==> src/rtl/mux_s2m_if.sv <==
// AHB slave-to-master return-path bundle: muxed address phase in, per-slave
// responses in, selects and merged response out.
interface mux_s2m_if;
    localparam int unsigned ADDR_W = 32;
    localparam int unsigned DATA_W = 32;
    localparam int unsigned CNT_W  = 8;

    logic [ADDR_W-1:0] HADDR;
    logic [1:0]        HTRANS;
    logic              HSELx0;
    logic              HSELx1;
    logic [DATA_W-1:0] HRDATA0;
    logic [DATA_W-1:0] HRDATA1;
    logic              HREADYOUT0;
    logic              HREADYOUT1;
    logic [1:0]        HRESP0;
    logic [1:0]        HRESP1;
    logic [DATA_W-1:0] HRDATA;
    logic              HREADY;
    logic [1:0]        HRESP;
    logic [CNT_W-1:0]  ERR_CNT;

    // The mux itself sits on the slave side of this bundle.
    modport slave (
        input  HADDR, HTRANS,
        input  HRDATA0, HRDATA1, HREADYOUT0, HREADYOUT1, HRESP0, HRESP1,
        output HSELx0, HSELx1,
        output HRDATA, HREADY, HRESP, ERR_CNT
    );

    modport master (
        output HADDR, HTRANS,
        output HRDATA0, HRDATA1, HREADYOUT0, HREADYOUT1, HRESP0, HRESP1,
        input  HSELx0, HSELx1,
        input  HRDATA, HREADY, HRESP, ERR_CNT
    );
endinterface

==> src/rtl/mux_s2m.sv <==
// AHB return path: address decode, data-phase select register, response mux,
// built-in default slave (two-cycle ERROR) and saturating decode-error counter.
module mux_s2m #(
    parameter logic [31:0] S0_BASE = 32'h0000_0000,
    parameter logic [31:0] S0_MASK = 32'hF000_0000,
    parameter logic [31:0] S1_BASE = 32'h1000_0000,
    parameter logic [31:0] S1_MASK = 32'hF000_0000
) (
    input  logic       HCLK,
    input  logic       HRESETn,
    mux_s2m_if.slave   bus
);
    localparam int unsigned DATA_W = 32;
    localparam int unsigned CNT_W  = 8;

    localparam logic [1:0] RESP_OKAY  = 2'b00;
    localparam logic [1:0] RESP_ERROR = 2'b01;

    typedef enum logic [1:0] {
        DS_S0  = 2'd0,
        DS_S1  = 2'd1,
        DS_DEF = 2'd2
    } dsel_t;

    typedef enum logic [1:0] {
        ST_IDLE = 2'd0,
        ST_ERR1 = 2'd1,
        ST_ERR2 = 2'd2
    } dstate_t;

    logic              sel0_c;
    logic              sel1_c;
    logic              seldef_c;
    logic              active_c;
    logic              accept_c;
    dsel_t             dsel_nxt_c;
    dsel_t             dsel;
    dstate_t           state;
    logic              def_ready;
    logic [1:0]        def_resp;
    logic [CNT_W-1:0]  err_cnt;
    logic [DATA_W-1:0] hrdata_c;
    logic              hready_c;
    logic [1:0]        hresp_c;

    // Address decode, S0 wins on overlap; independent of HTRANS.
    assign sel0_c   = ((bus.HADDR & S0_MASK) == S0_BASE);
    assign sel1_c   = !sel0_c && ((bus.HADDR & S1_MASK) == S1_BASE);
    assign seldef_c = !sel0_c && !sel1_c;

    assign bus.HSELx0 = sel0_c;
    assign bus.HSELx1 = sel1_c;

    assign active_c = (bus.HTRANS == 2'b10) || (bus.HTRANS == 2'b11);
    assign accept_c = hready_c && seldef_c && active_c;

    always_comb begin
        dsel_nxt_c = DS_DEF;
        if (sel0_c)      dsel_nxt_c = DS_S0;
        else if (sel1_c) dsel_nxt_c = DS_S1;
    end

    // Response mux; combinational from dsel so the data phase adds no latency.
    always_comb begin
        hrdata_c = '0;
        hready_c = def_ready;
        hresp_c  = def_resp;
        case (dsel)
            DS_S0: begin
                hrdata_c = bus.HRDATA0;
                hready_c = bus.HREADYOUT0;
                hresp_c  = bus.HRESP0;
            end
            DS_S1: begin
                hrdata_c = bus.HRDATA1;
                hready_c = bus.HREADYOUT1;
                hresp_c  = bus.HRESP1;
            end
            default: ;
        endcase
    end

    assign bus.HRDATA  = hrdata_c;
    assign bus.HREADY  = hready_c;
    assign bus.HRESP   = hresp_c;
    assign bus.ERR_CNT = err_cnt;

    // Data-phase select only advances when the bus is not stalled.
    always_ff @(posedge HCLK or negedge HRESETn) begin
        if (!HRESETn)      dsel <= DS_DEF;
        else if (hready_c) dsel <= dsel_nxt_c;
    end

    // Default slave: ready/resp are registered alongside the state.
    always_ff @(posedge HCLK or negedge HRESETn) begin
        if (!HRESETn) begin
            state     <= ST_IDLE;
            def_ready <= 1'b1;
            def_resp  <= RESP_OKAY;
        end else begin
            case (state)
                ST_IDLE: begin
                    if (accept_c) begin
                        state     <= ST_ERR1;
                        def_ready <= 1'b0;
                        def_resp  <= RESP_ERROR;
                    end
                end
                ST_ERR1: begin
                    state     <= ST_ERR2;
                    def_ready <= 1'b1;
                    def_resp  <= RESP_ERROR;
                end
                ST_ERR2: begin
                    if (accept_c) begin
                        state     <= ST_ERR1;
                        def_ready <= 1'b0;
                        def_resp  <= RESP_ERROR;
                    end else begin
                        state     <= ST_IDLE;
                        def_ready <= 1'b1;
                        def_resp  <= RESP_OKAY;
                    end
                end
                default: begin
                    state     <= ST_IDLE;
                    def_ready <= 1'b1;
                    def_resp  <= RESP_OKAY;
                end
            endcase
        end
    end

    always_ff @(posedge HCLK or negedge HRESETn) begin
        if (!HRESETn)                             err_cnt <= '0;
        else if (accept_c && (err_cnt != '1))     err_cnt <= err_cnt + CNT_W'(1);
    end
endmodule

==> src/flat_wrapper.sv <==
// flat-port wrapper written by rule: the top's interface ports become plain ports
module mux_s2m_flat 
#(
    parameter logic [31:0] S0_BASE = 32'h0000_0000,
    parameter logic [31:0] S0_MASK = 32'hF000_0000,
    parameter logic [31:0] S1_BASE = 32'h1000_0000,
    parameter logic [31:0] S1_MASK = 32'hF000_0000
)
  (HCLK, HRESETn, bus_HADDR, bus_HTRANS, bus_HRDATA0, bus_HRDATA1, bus_HREADYOUT0, bus_HREADYOUT1, bus_HRESP0, bus_HRESP1, bus_HSELx0, bus_HSELx1, bus_HRDATA, bus_HREADY, bus_HRESP, bus_ERR_CNT);
  mux_s2m_if bus_i ();
  input  logic HCLK;
  input  logic HRESETn;
  input wire logic [$bits(bus_i.HADDR)-1:0] bus_HADDR;
  input wire logic [$bits(bus_i.HTRANS)-1:0] bus_HTRANS;
  input wire logic [$bits(bus_i.HRDATA0)-1:0] bus_HRDATA0;
  input wire logic [$bits(bus_i.HRDATA1)-1:0] bus_HRDATA1;
  input wire logic [$bits(bus_i.HREADYOUT0)-1:0] bus_HREADYOUT0;
  input wire logic [$bits(bus_i.HREADYOUT1)-1:0] bus_HREADYOUT1;
  input wire logic [$bits(bus_i.HRESP0)-1:0] bus_HRESP0;
  input wire logic [$bits(bus_i.HRESP1)-1:0] bus_HRESP1;
  output wire logic [$bits(bus_i.HSELx0)-1:0] bus_HSELx0;
  output wire logic [$bits(bus_i.HSELx1)-1:0] bus_HSELx1;
  output wire logic [$bits(bus_i.HRDATA)-1:0] bus_HRDATA;
  output wire logic [$bits(bus_i.HREADY)-1:0] bus_HREADY;
  output wire logic [$bits(bus_i.HRESP)-1:0] bus_HRESP;
  output wire logic [$bits(bus_i.ERR_CNT)-1:0] bus_ERR_CNT;
  assign bus_i.HADDR = bus_HADDR;
  assign bus_i.HTRANS = bus_HTRANS;
  assign bus_i.HRDATA0 = bus_HRDATA0;
  assign bus_i.HRDATA1 = bus_HRDATA1;
  assign bus_i.HREADYOUT0 = bus_HREADYOUT0;
  assign bus_i.HREADYOUT1 = bus_HREADYOUT1;
  assign bus_i.HRESP0 = bus_HRESP0;
  assign bus_i.HRESP1 = bus_HRESP1;
  assign bus_HSELx0 = bus_i.HSELx0;
  assign bus_HSELx1 = bus_i.HSELx1;
  assign bus_HRDATA = bus_i.HRDATA;
  assign bus_HREADY = bus_i.HREADY;
  assign bus_HRESP = bus_i.HRESP;
  assign bus_ERR_CNT = bus_i.ERR_CNT;
  mux_s2m #(.S0_BASE(S0_BASE), .S0_MASK(S0_MASK), .S1_BASE(S1_BASE), .S1_MASK(S1_MASK)) u_core (.HCLK(HCLK), .HRESETn(HRESETn), .bus(bus_i));
endmodule
==> config.mk <==
export PLATFORM = asap7
export DESIGN_NAME = mux_s2m_flat
export DESIGN_NICKNAME = d
export VERILOG_FILES = /design/src/rtl/mux_s2m_if.sv /design/src/rtl/mux_s2m.sv /design/src/flat_wrapper.sv
export SDC_FILE = /design/constraint.sdc
export NUM_CORES = 1
export LEC_CHECK = 0
export BUFFER_PORTS_ARGS = -buffer_cell BUFx2_ASAP7_75t_R
export CAP_MARGIN = 40
export CORE_UTILIZATION = 35
export CORNER = WC
export CTS_CLUSTER_SIZE = 28
export DETAILED_ROUTE_END_ITERATION = 7
export PLACE_DENSITY = 0.84
export SLEW_MARGIN = 40
export SYNTH_ARGS = -nofsm -noshare
export SYNTH_HDL_FRONTEND = slang
export SYNTH_SLANG_ARGS = --single-unit
==> constraint.sdc <==
# times in ps, capacitances in fF
create_clock -name HCLK -period 371 [get_ports HCLK]
set_input_delay 55.65 -clock HCLK [delete_from_list [all_inputs] [get_ports HCLK]]
set_output_delay 55.65 -clock HCLK [all_outputs]
set_load 1 [all_outputs]
==> run_results.csv, run 1 <==
group,metric,value,unit
setup_path,critPathMaxFanout,16,
route,top_layer,"M5",
timing,rsz0062_at_grt,"true",
pwr,vdd_ir_drop_max,1690,uV
layout,regArea,5.31,um^2
layout,diodes,0,
logic_synthesis,synth_seq_cells,14,
logic_synthesis,synth_cell_types,25,
route,drt_iter0_drc,32,
layout,final_cells,397,
route,drtAntennaViolNets,0,
route,dr_wl_m4,94,um
cts,clk_pin_slew,37,ps
cts,cts_buffer_depth,2,
placed_design,port_buffers,121,
timing,tightest_slew,125,ps
layout,syn2layout_area_growth,74.9,%
setup_path,startpoint_type,"flip-flop",
route,wl_m3,283,um
timing,final.setup_skew,4.92,ps
logic_synthesis,yosysWarnings,1,
timing,period_needed,418,ps
global_routing,grt_pass1_wl,926,um
cts,clock_latency,62,ps
placed_design,place_congestion,0.510,
floorplan,core_area,55.1,um^2
route,detail_route.vias_per_cell,5.46,
placed_design,placed_cell_area,32.1,um^2
setup_path,crit_top_cell,"AND2x2",
logic_synthesis,synth_compound_area_frac,0.224,
floorplan,die_w,9.63,um
floorplan,start_util,0.369,
pwr,power_frac_seq,0.241,
logic_synthesis,synth_xor_area_frac,0.0244,
logic_synthesis,synth_cells,184,
logic_synthesis,synth_comb_area_leader,"simple AND/OR/NAND/NOR gates",
logic_synthesis,synth_adder_area_share,0,
setup_path,r2r_cells,9,
timing,slew_headroom,0.610,
cts,cts_tree,"built",
layout,fin_area,35.6,um^2
floorplan,io_pins,151,
pwr,pwr-share-comb,0.695,
setup_path,crit_buf_inv,3,
worst_hold_path,hp-class,"in -> async",
placed_design,dp_hpwl,523,um
cts,clockRootBuffer,"BUFx2",
timing,finalHoldViolCount,0,
cts,h-tree-depth,1,
logic_synthesis,ys.flop_type,"DFFASRHQNx1",
logic_synthesis,yosys.area_share.simple,0.413,
timing,slew_violations,0,
logic_synthesis,synth_area_leaders,"AND2x2 31%, DFFASRHQNx1 26%, AO21x1 15%, BUFx2 4.3%, INVx1 3.2%",
pwr,power_density,7310,nW/um^2
placed_design,pre_cts_ws,-6.30,ps
layout,layout.nets,451,
global_routing,grt_overflow,0,
setup_path,crit_chain,"BUFx6f -> BUFx12f -> AND2x2 -> AO21x1 -> AND2x2 -> BUFx3",
logic_synthesis,synth-async-reset-ratio,1.00,
setup_path,cp.required,315,ps
setup_path,cp.arrival,362,ps
layout,postLayoutCoreUtil,0.646,
pwr,p_int,0.170,mW
timing,setup_viol_count_final,44,
layout,multi_input_area,14.1,um^2
setup_path,max_stage_delay,103,ps
status,violations,"negative setup slack",
timing,fmax,2390,MHz
floorplan,rows,27,
setup_path,cp_num_cells,6,
route,drt-m2-wl,199,um
cts,cts_buffers,3,
route,route.detailed.drc,0,
logic_synthesis,netlist_area,20.4,um^2
logic_synthesis,avgSynthCellArea,0.111,um^2
layout,drive_gt1_frac,0.717,
global_routing,groute.usage.overall,0.0787,
setup_path,slowest_stage,"DFFASRHQNx1",
setup_path,critical_path_class,"reg -> out",
logic_synthesis,synth.top_cell.area_share,0.309,
layout,fill_cells,305,
logic_synthesis,ys_seq_area_frac,0.261,
floorplan,die_area,92.6,um^2
cts,cts_sinks,14,
setup_path,end_kind,"primary output",
timing,fin_ws,-46.8,ps
route,detail_route.wl_per_cell,1.60,um
run,drv_cap,0,
global_routing,grt_max_degree,34,
route,via_count,2169,
logic_synthesis,yosys.area.top_type,"AND2x2",
pwr,p_sw_frac,0.346,
status,outcome,"complete, but fails checks",
route,wirelength,637,um
timing,finalCritPeriodShare,1.13,
global_routing,first_global_vias,2123,
setup_path,crit_family,"buffers and inverters",
placed_design,post-place-cells,382,
pwr,p_sw,0.0902,mW
route,drt_first_pass_iters,3,
pwr,power.leakage,520,nW
floorplan,dieHeight,9.63,um
pwr,clkPwrFrac,0.065,
-- cell usage after synthesis, drive strengths merged, types with 2 or more instances --
master,count
XNOR2,3
INV,15
DFFASRHQN,14
AND2,72
OAI21,2
BUF,12
OA211,2
NOR2,2
AO21,36
AND3,2
OR4,3
AND4,2
OA21,3
NAND2,6
AOI21,2
OR3,2
-- final cells by class --
type	count	share of cell area
Clock buffer	3	0.00615
Inverter	15	0.0201
Multi-Input combinational cell	142	0.397
Sequential cell	14	0.149
Tap cell	54	0.0442
Tie cell	14	0.0172
Timing Repair Buffer	155	0.366
-- worst paths after layout --
check | slack [ps] | startpoint | endpoint
setup / recovery | -47 | u_core.dsel[0] | bus_HRDATA[22]
hold / removal | 18 | HRESETn | u_core.bus.ERR_CNT[4]
min in group HCLK | 54 | bus_HADDR[30] | u_core.dsel[1]
hold reg to reg | 110 | u_core.def_ready | u_core.def_ready
setup reg to reg | -43 | u_core.dsel[0] | u_core.bus.ERR_CNT[4]
max in group asynchronous | 290 | HRESETn | u_core.dsel[1]
-- power by group through the flow --
| stage | registers, mW | logic [mW] | clock network (mW) |
|---|---|---|---|
| floorplan | 0.0670 | 0.0943 | 0 |
| global placement | 0.0633 | 0.152 | 0 |
| detailed placement | 0.0640 | 0.153 | 0 |
| CTS | 0.0629 | 0.167 | 0.0169 |
| global route | 0.0637 | 0.189 | 0.0182 |
| finish | 0.0627 | 0.181 | 0.0168 |
-- worst register-to-register path, delay by kind of cell (launching register included) --
| family | cells | stage delay, ps |
|---|---|---|
| AO/OA/AOI/OAI | 2 | 60 |
| buffers and inverters | 4 | 129 |
| flip-flops | 1 | 103 |
| AND/OR/NAND/NOR | 3 | 91 |
-- metrics by stage --
step	hold slack, ps	TNS, ps	power (mW)
detailed placement	73.0	-95.5	0.217
floorplan	12.8	-52.5	0.161
finish	18.1	-1717	0.260
CTS	19.2	-1620	0.246
global placement	71.9	-50.6	0.215
global route	18.2	-2136	0.271
-- logic make-up after synthesis --
logic type,after synthesis
AOI/OAI and AO/OA,47
buffers and inverters,27
other,1
and+or+nand+nor,92
xor gates and xnor gates,3
DFF,14
-- metal layers --
layer | up-vias | GRT usage
M1 | 896 | -
M2 | 1022 | 0.158
M3 | 176 | 0.160
M4 | 75 | 0.0317
M5 | 0 | 0.0350
M6 | 0 | 0
M7 | - | 0
-- placed cells by master, fill, tap and decap left out, drive strengths merged, types with 3 or more instances in the layout --
cell / n
AND2: 72
AO21: 36
BUF: 158
DFFASRHQN: 14
INV: 15
NAND2: 6
OA21: 3
OR4: 3
TIEHI: 14
XNOR2: 3
-- timing repair --
action | in CTS | in global routing
cloned | 1 | 2
pin swaps | 5 | 10
endpoints found under the hold margin | 12 | 0
gates resized for setup | 34 | 47
hold buffers | 1 | 0
setup endpoints to repair | 38 | 45
setup buffers | 4 | 4
-- state kept, by name, summed over array words and instances (netlist names) --
name                flops
u_core.state            2
u_core.dsel             2
u_core.def_ready        1
u_core.bus.ERR_CNT      8
u_core.def_resp         1
Note: power is estimated with default switching activity, not from simulation.
==> run 2: changes to the inputs <==
Settings changed: MAX_ROUTING_LAYER set to M5.
==> run 2 against run 1 <==
  * The flow still finishes with violations (negative setup slack)
  * Clock-buffer cell count rose by 1
  * Clock power up 48%
  * Sequential power about the same
  * Final cell count fell by 0.50%
  * First-iteration DRC count is 44% lower
  * Total power up 0.94%
  * Design area down 1.5%
  * Worst setup slack got worse by 4.0 ps
  * Fmax down 0.94%
  * Global-route usage rose by 2.6 points
  * Combinational power down 3%
  * Largest power group unchanged
==> run_results.csv, run 2 (synthesized netlist as in run 1, its figures left out) <==
group,metric,value,unit
setup_path,startpoint_type,"flip-flop",
cts,cts_buffer_depth,2,
placed_design,pre_cts_ws,-11.2,ps
setup_path,crit_buf_inv,3,
timing,slew_violations,0,
setup_path,end_kind,"primary output",
timing,tightest_slew,121,ps
status,violations,"negative setup slack",
cts,clock_latency,63,ps
placed_design,dp_hpwl,529,um
pwr,vdd_ir_drop_max,1910,uV
global_routing,grt_max_degree,34,
timing,fin_ws,-50.8,ps
timing,fmax,2370,MHz
cts,cts_sinks,14,
route,route.detailed.drc,0,
setup_path,critical_path_class,"reg -> out",
setup_path,reg2reg_from,"u_core.dsel[0]",
setup_path,crit_family,"buffers and inverters",
cts,clockRootBuffer,"BUFx2",
setup_path,r2r_cells,9,
route,drt_iter0_drc,18,
run,drv_cap,0,
floorplan,start_util,0.369,
pwr,power.leakage,495,nW
route,drtAntennaViolNets,0,
timing,rsz0062_at_grt,"true",
timing,finalHoldViolCount,0,
layout,final_cells,395,
floorplan,rows,27,
floorplan,core_area,55.1,um^2
layout,diodes,0,
placed_design,place_congestion,0.533,
global_routing,grt_pass1_wl,948,um
setup_path,critPathMaxFanout,8,
floorplan,dieHeight,9.63,um
status,outcome,"complete, but fails checks",
route,wirelength,632,um
layout,fill_cells,313,
cts,cts_buffers,3,
cts,h-tree-depth,1,
pwr,power_density,7500,nW/um^2
layout,layout.nets,448,
setup_path,crit_chain,"BUFx6f -> BUFx6f -> AND2x2 -> AO21x1 -> AND2x2 -> BUFx2",
setup_path,reg2reg_slack,-24,ps
timing,period_needed,422,ps
timing,whs,16.1,ps
setup_path,max_stage_delay,105,ps
layout,layout_common_cells,"119 x BUFx2, 62 x AND2x2, 36 x AO21x1",
timing,slew_headroom,0.623,
setup_path,slowest_stage,"DFFASRHQNx1",
route,detail_route.wl_per_cell,1.60,um
worst_hold_path,hp-class,"in -> async",
route,detail_route.vias_per_cell,5.47,
setup_path,cp.arrival,366,ps
layout,layout_commonest_cell,"BUFx2",
floorplan,io_pins,151,
setup_path,cp.required,315,ps
cts,cts_tree,"built",
layout,largest_reg_flops,8,
route,via_count,2161,
timing,setup_viol_count_final,44,
timing,finalCritPeriodShare,1.14,
placed_design,port_buffers,121,
layout,syn2layout_area_growth,72.2,%
floorplan,die_w,9.63,um
layout,drive_gt1_frac,0.713,
placed_design,post-place-cells,382,
global_routing,groute.usage.overall,0.105,
cts,clk_pin_slew,41,ps
setup_path,r2r_end,"u_core.dsel[1]",
global_routing,grt_overflow,0,
global_routing,first_global_vias,2105,
floorplan,die_area,92.6,um^2
timing,final.setup_skew,5.51,ps
route,drt_first_pass_iters,3,
run 2: cell types whose count changed in the layout (fill, tap and decap cells not counted):
cell / delta
BUFx3: -16
AND2x4: +2
BUFx6f: -3
BUFx8: +1
INVx5: -1
AND2x2: -2
INVx3: +1
NAND3x1: +1
BUFx2: +16
NAND3x2: -1
run 2: worst reg2reg max path: cells and delay by family (launching register included):
| family | cells | stage delay [ps] |
|---|---|---|
| AOI/OAI and AO/OA | 2 | 65 |
| buffers and inverters | 4 | 131 |
| DFF | 1 | 105 |
| and+or+nand+nor | 3 | 73 |
run 2: power by group:
part / internal (mW) / switching, mW / total, mW / leakage, nW
Combinational: 0.104 / 0.0704 / 0.175 / 454
Sequential: 0.0537 / 0.00888 / 0.0626 / 34.5
Clock: 0.0135 / 0.0113 / 0.0249 / 6.13
Total: 0.172 / 0.0906 / 0.263 / 495
run 2: per-stage QoR:
step                instance area (um^2)  power, mW  setup TNS [ps]   util
finish                              35.1      0.263           -1674  0.636
global route                        35.1      0.274           -2202  0.636
CTS                                 34.1      0.257           -1821  0.618
detailed placement                  32.1      0.218           -80.7  0.583
global placement                    32.1      0.215           -59.5  0.583
floorplan                           21.0      0.161           -52.5      -
run 2: cell type report:
type	instances	area, um^2	share of cell area
Sequential cell	14	5.31	0.151
Inverter	15	0.685	0.0196
Tie cell	14	0.612	0.0175
Tap cell	54	1.57	0.0449
Timing Repair Buffer	152	12.4	0.353
Multi-Input combinational cell	142	14.1	0.403
Clock buffer	4	0.394	0.0112
run 2: what timing repair did:
item                                    CTS  global route
resized for setup                        27            33
setup buffers                             5             1
pin swaps                                 3            10
hold endpoints to repair                 12             0
gates cloned                              2             0
endpoints found under the setup margin   38            45
hold buffers                              1             0
run 2: worst max path at each step:
stage	startpoint	to	cells after the start	slack, ps
floorplan	u_core.bus.ERR_CNT[2]	u_core.bus.ERR_CNT[5]	4	-14
global placement	u_core.dsel[0]	bus_HRDATA[0]	5	-4
detailed placement	u_core.bus.ERR_CNT[3]	u_core.bus.ERR_CNT[4]	5	-11
CTS	u_core.dsel[0]	bus_HRDATA[18]	6	-51
global route	u_core.dsel[0]	bus_HRDATA[18]	6	-64
finish	u_core.dsel[0]	bus_HRDATA[18]	6	-51
run 2: layer usage:
layer  routed length (um)  GRT usage  part of all wire  vias up
M7                      0          -                 0        -
M3                    274      0.161              0.43      162
M1                      -          -                 -      892
M2                    201      0.164              0.32     1042
M5                     65     0.0388              0.10        0
M4                     91     0.0295              0.14       65
M6                      0          -                 0        0
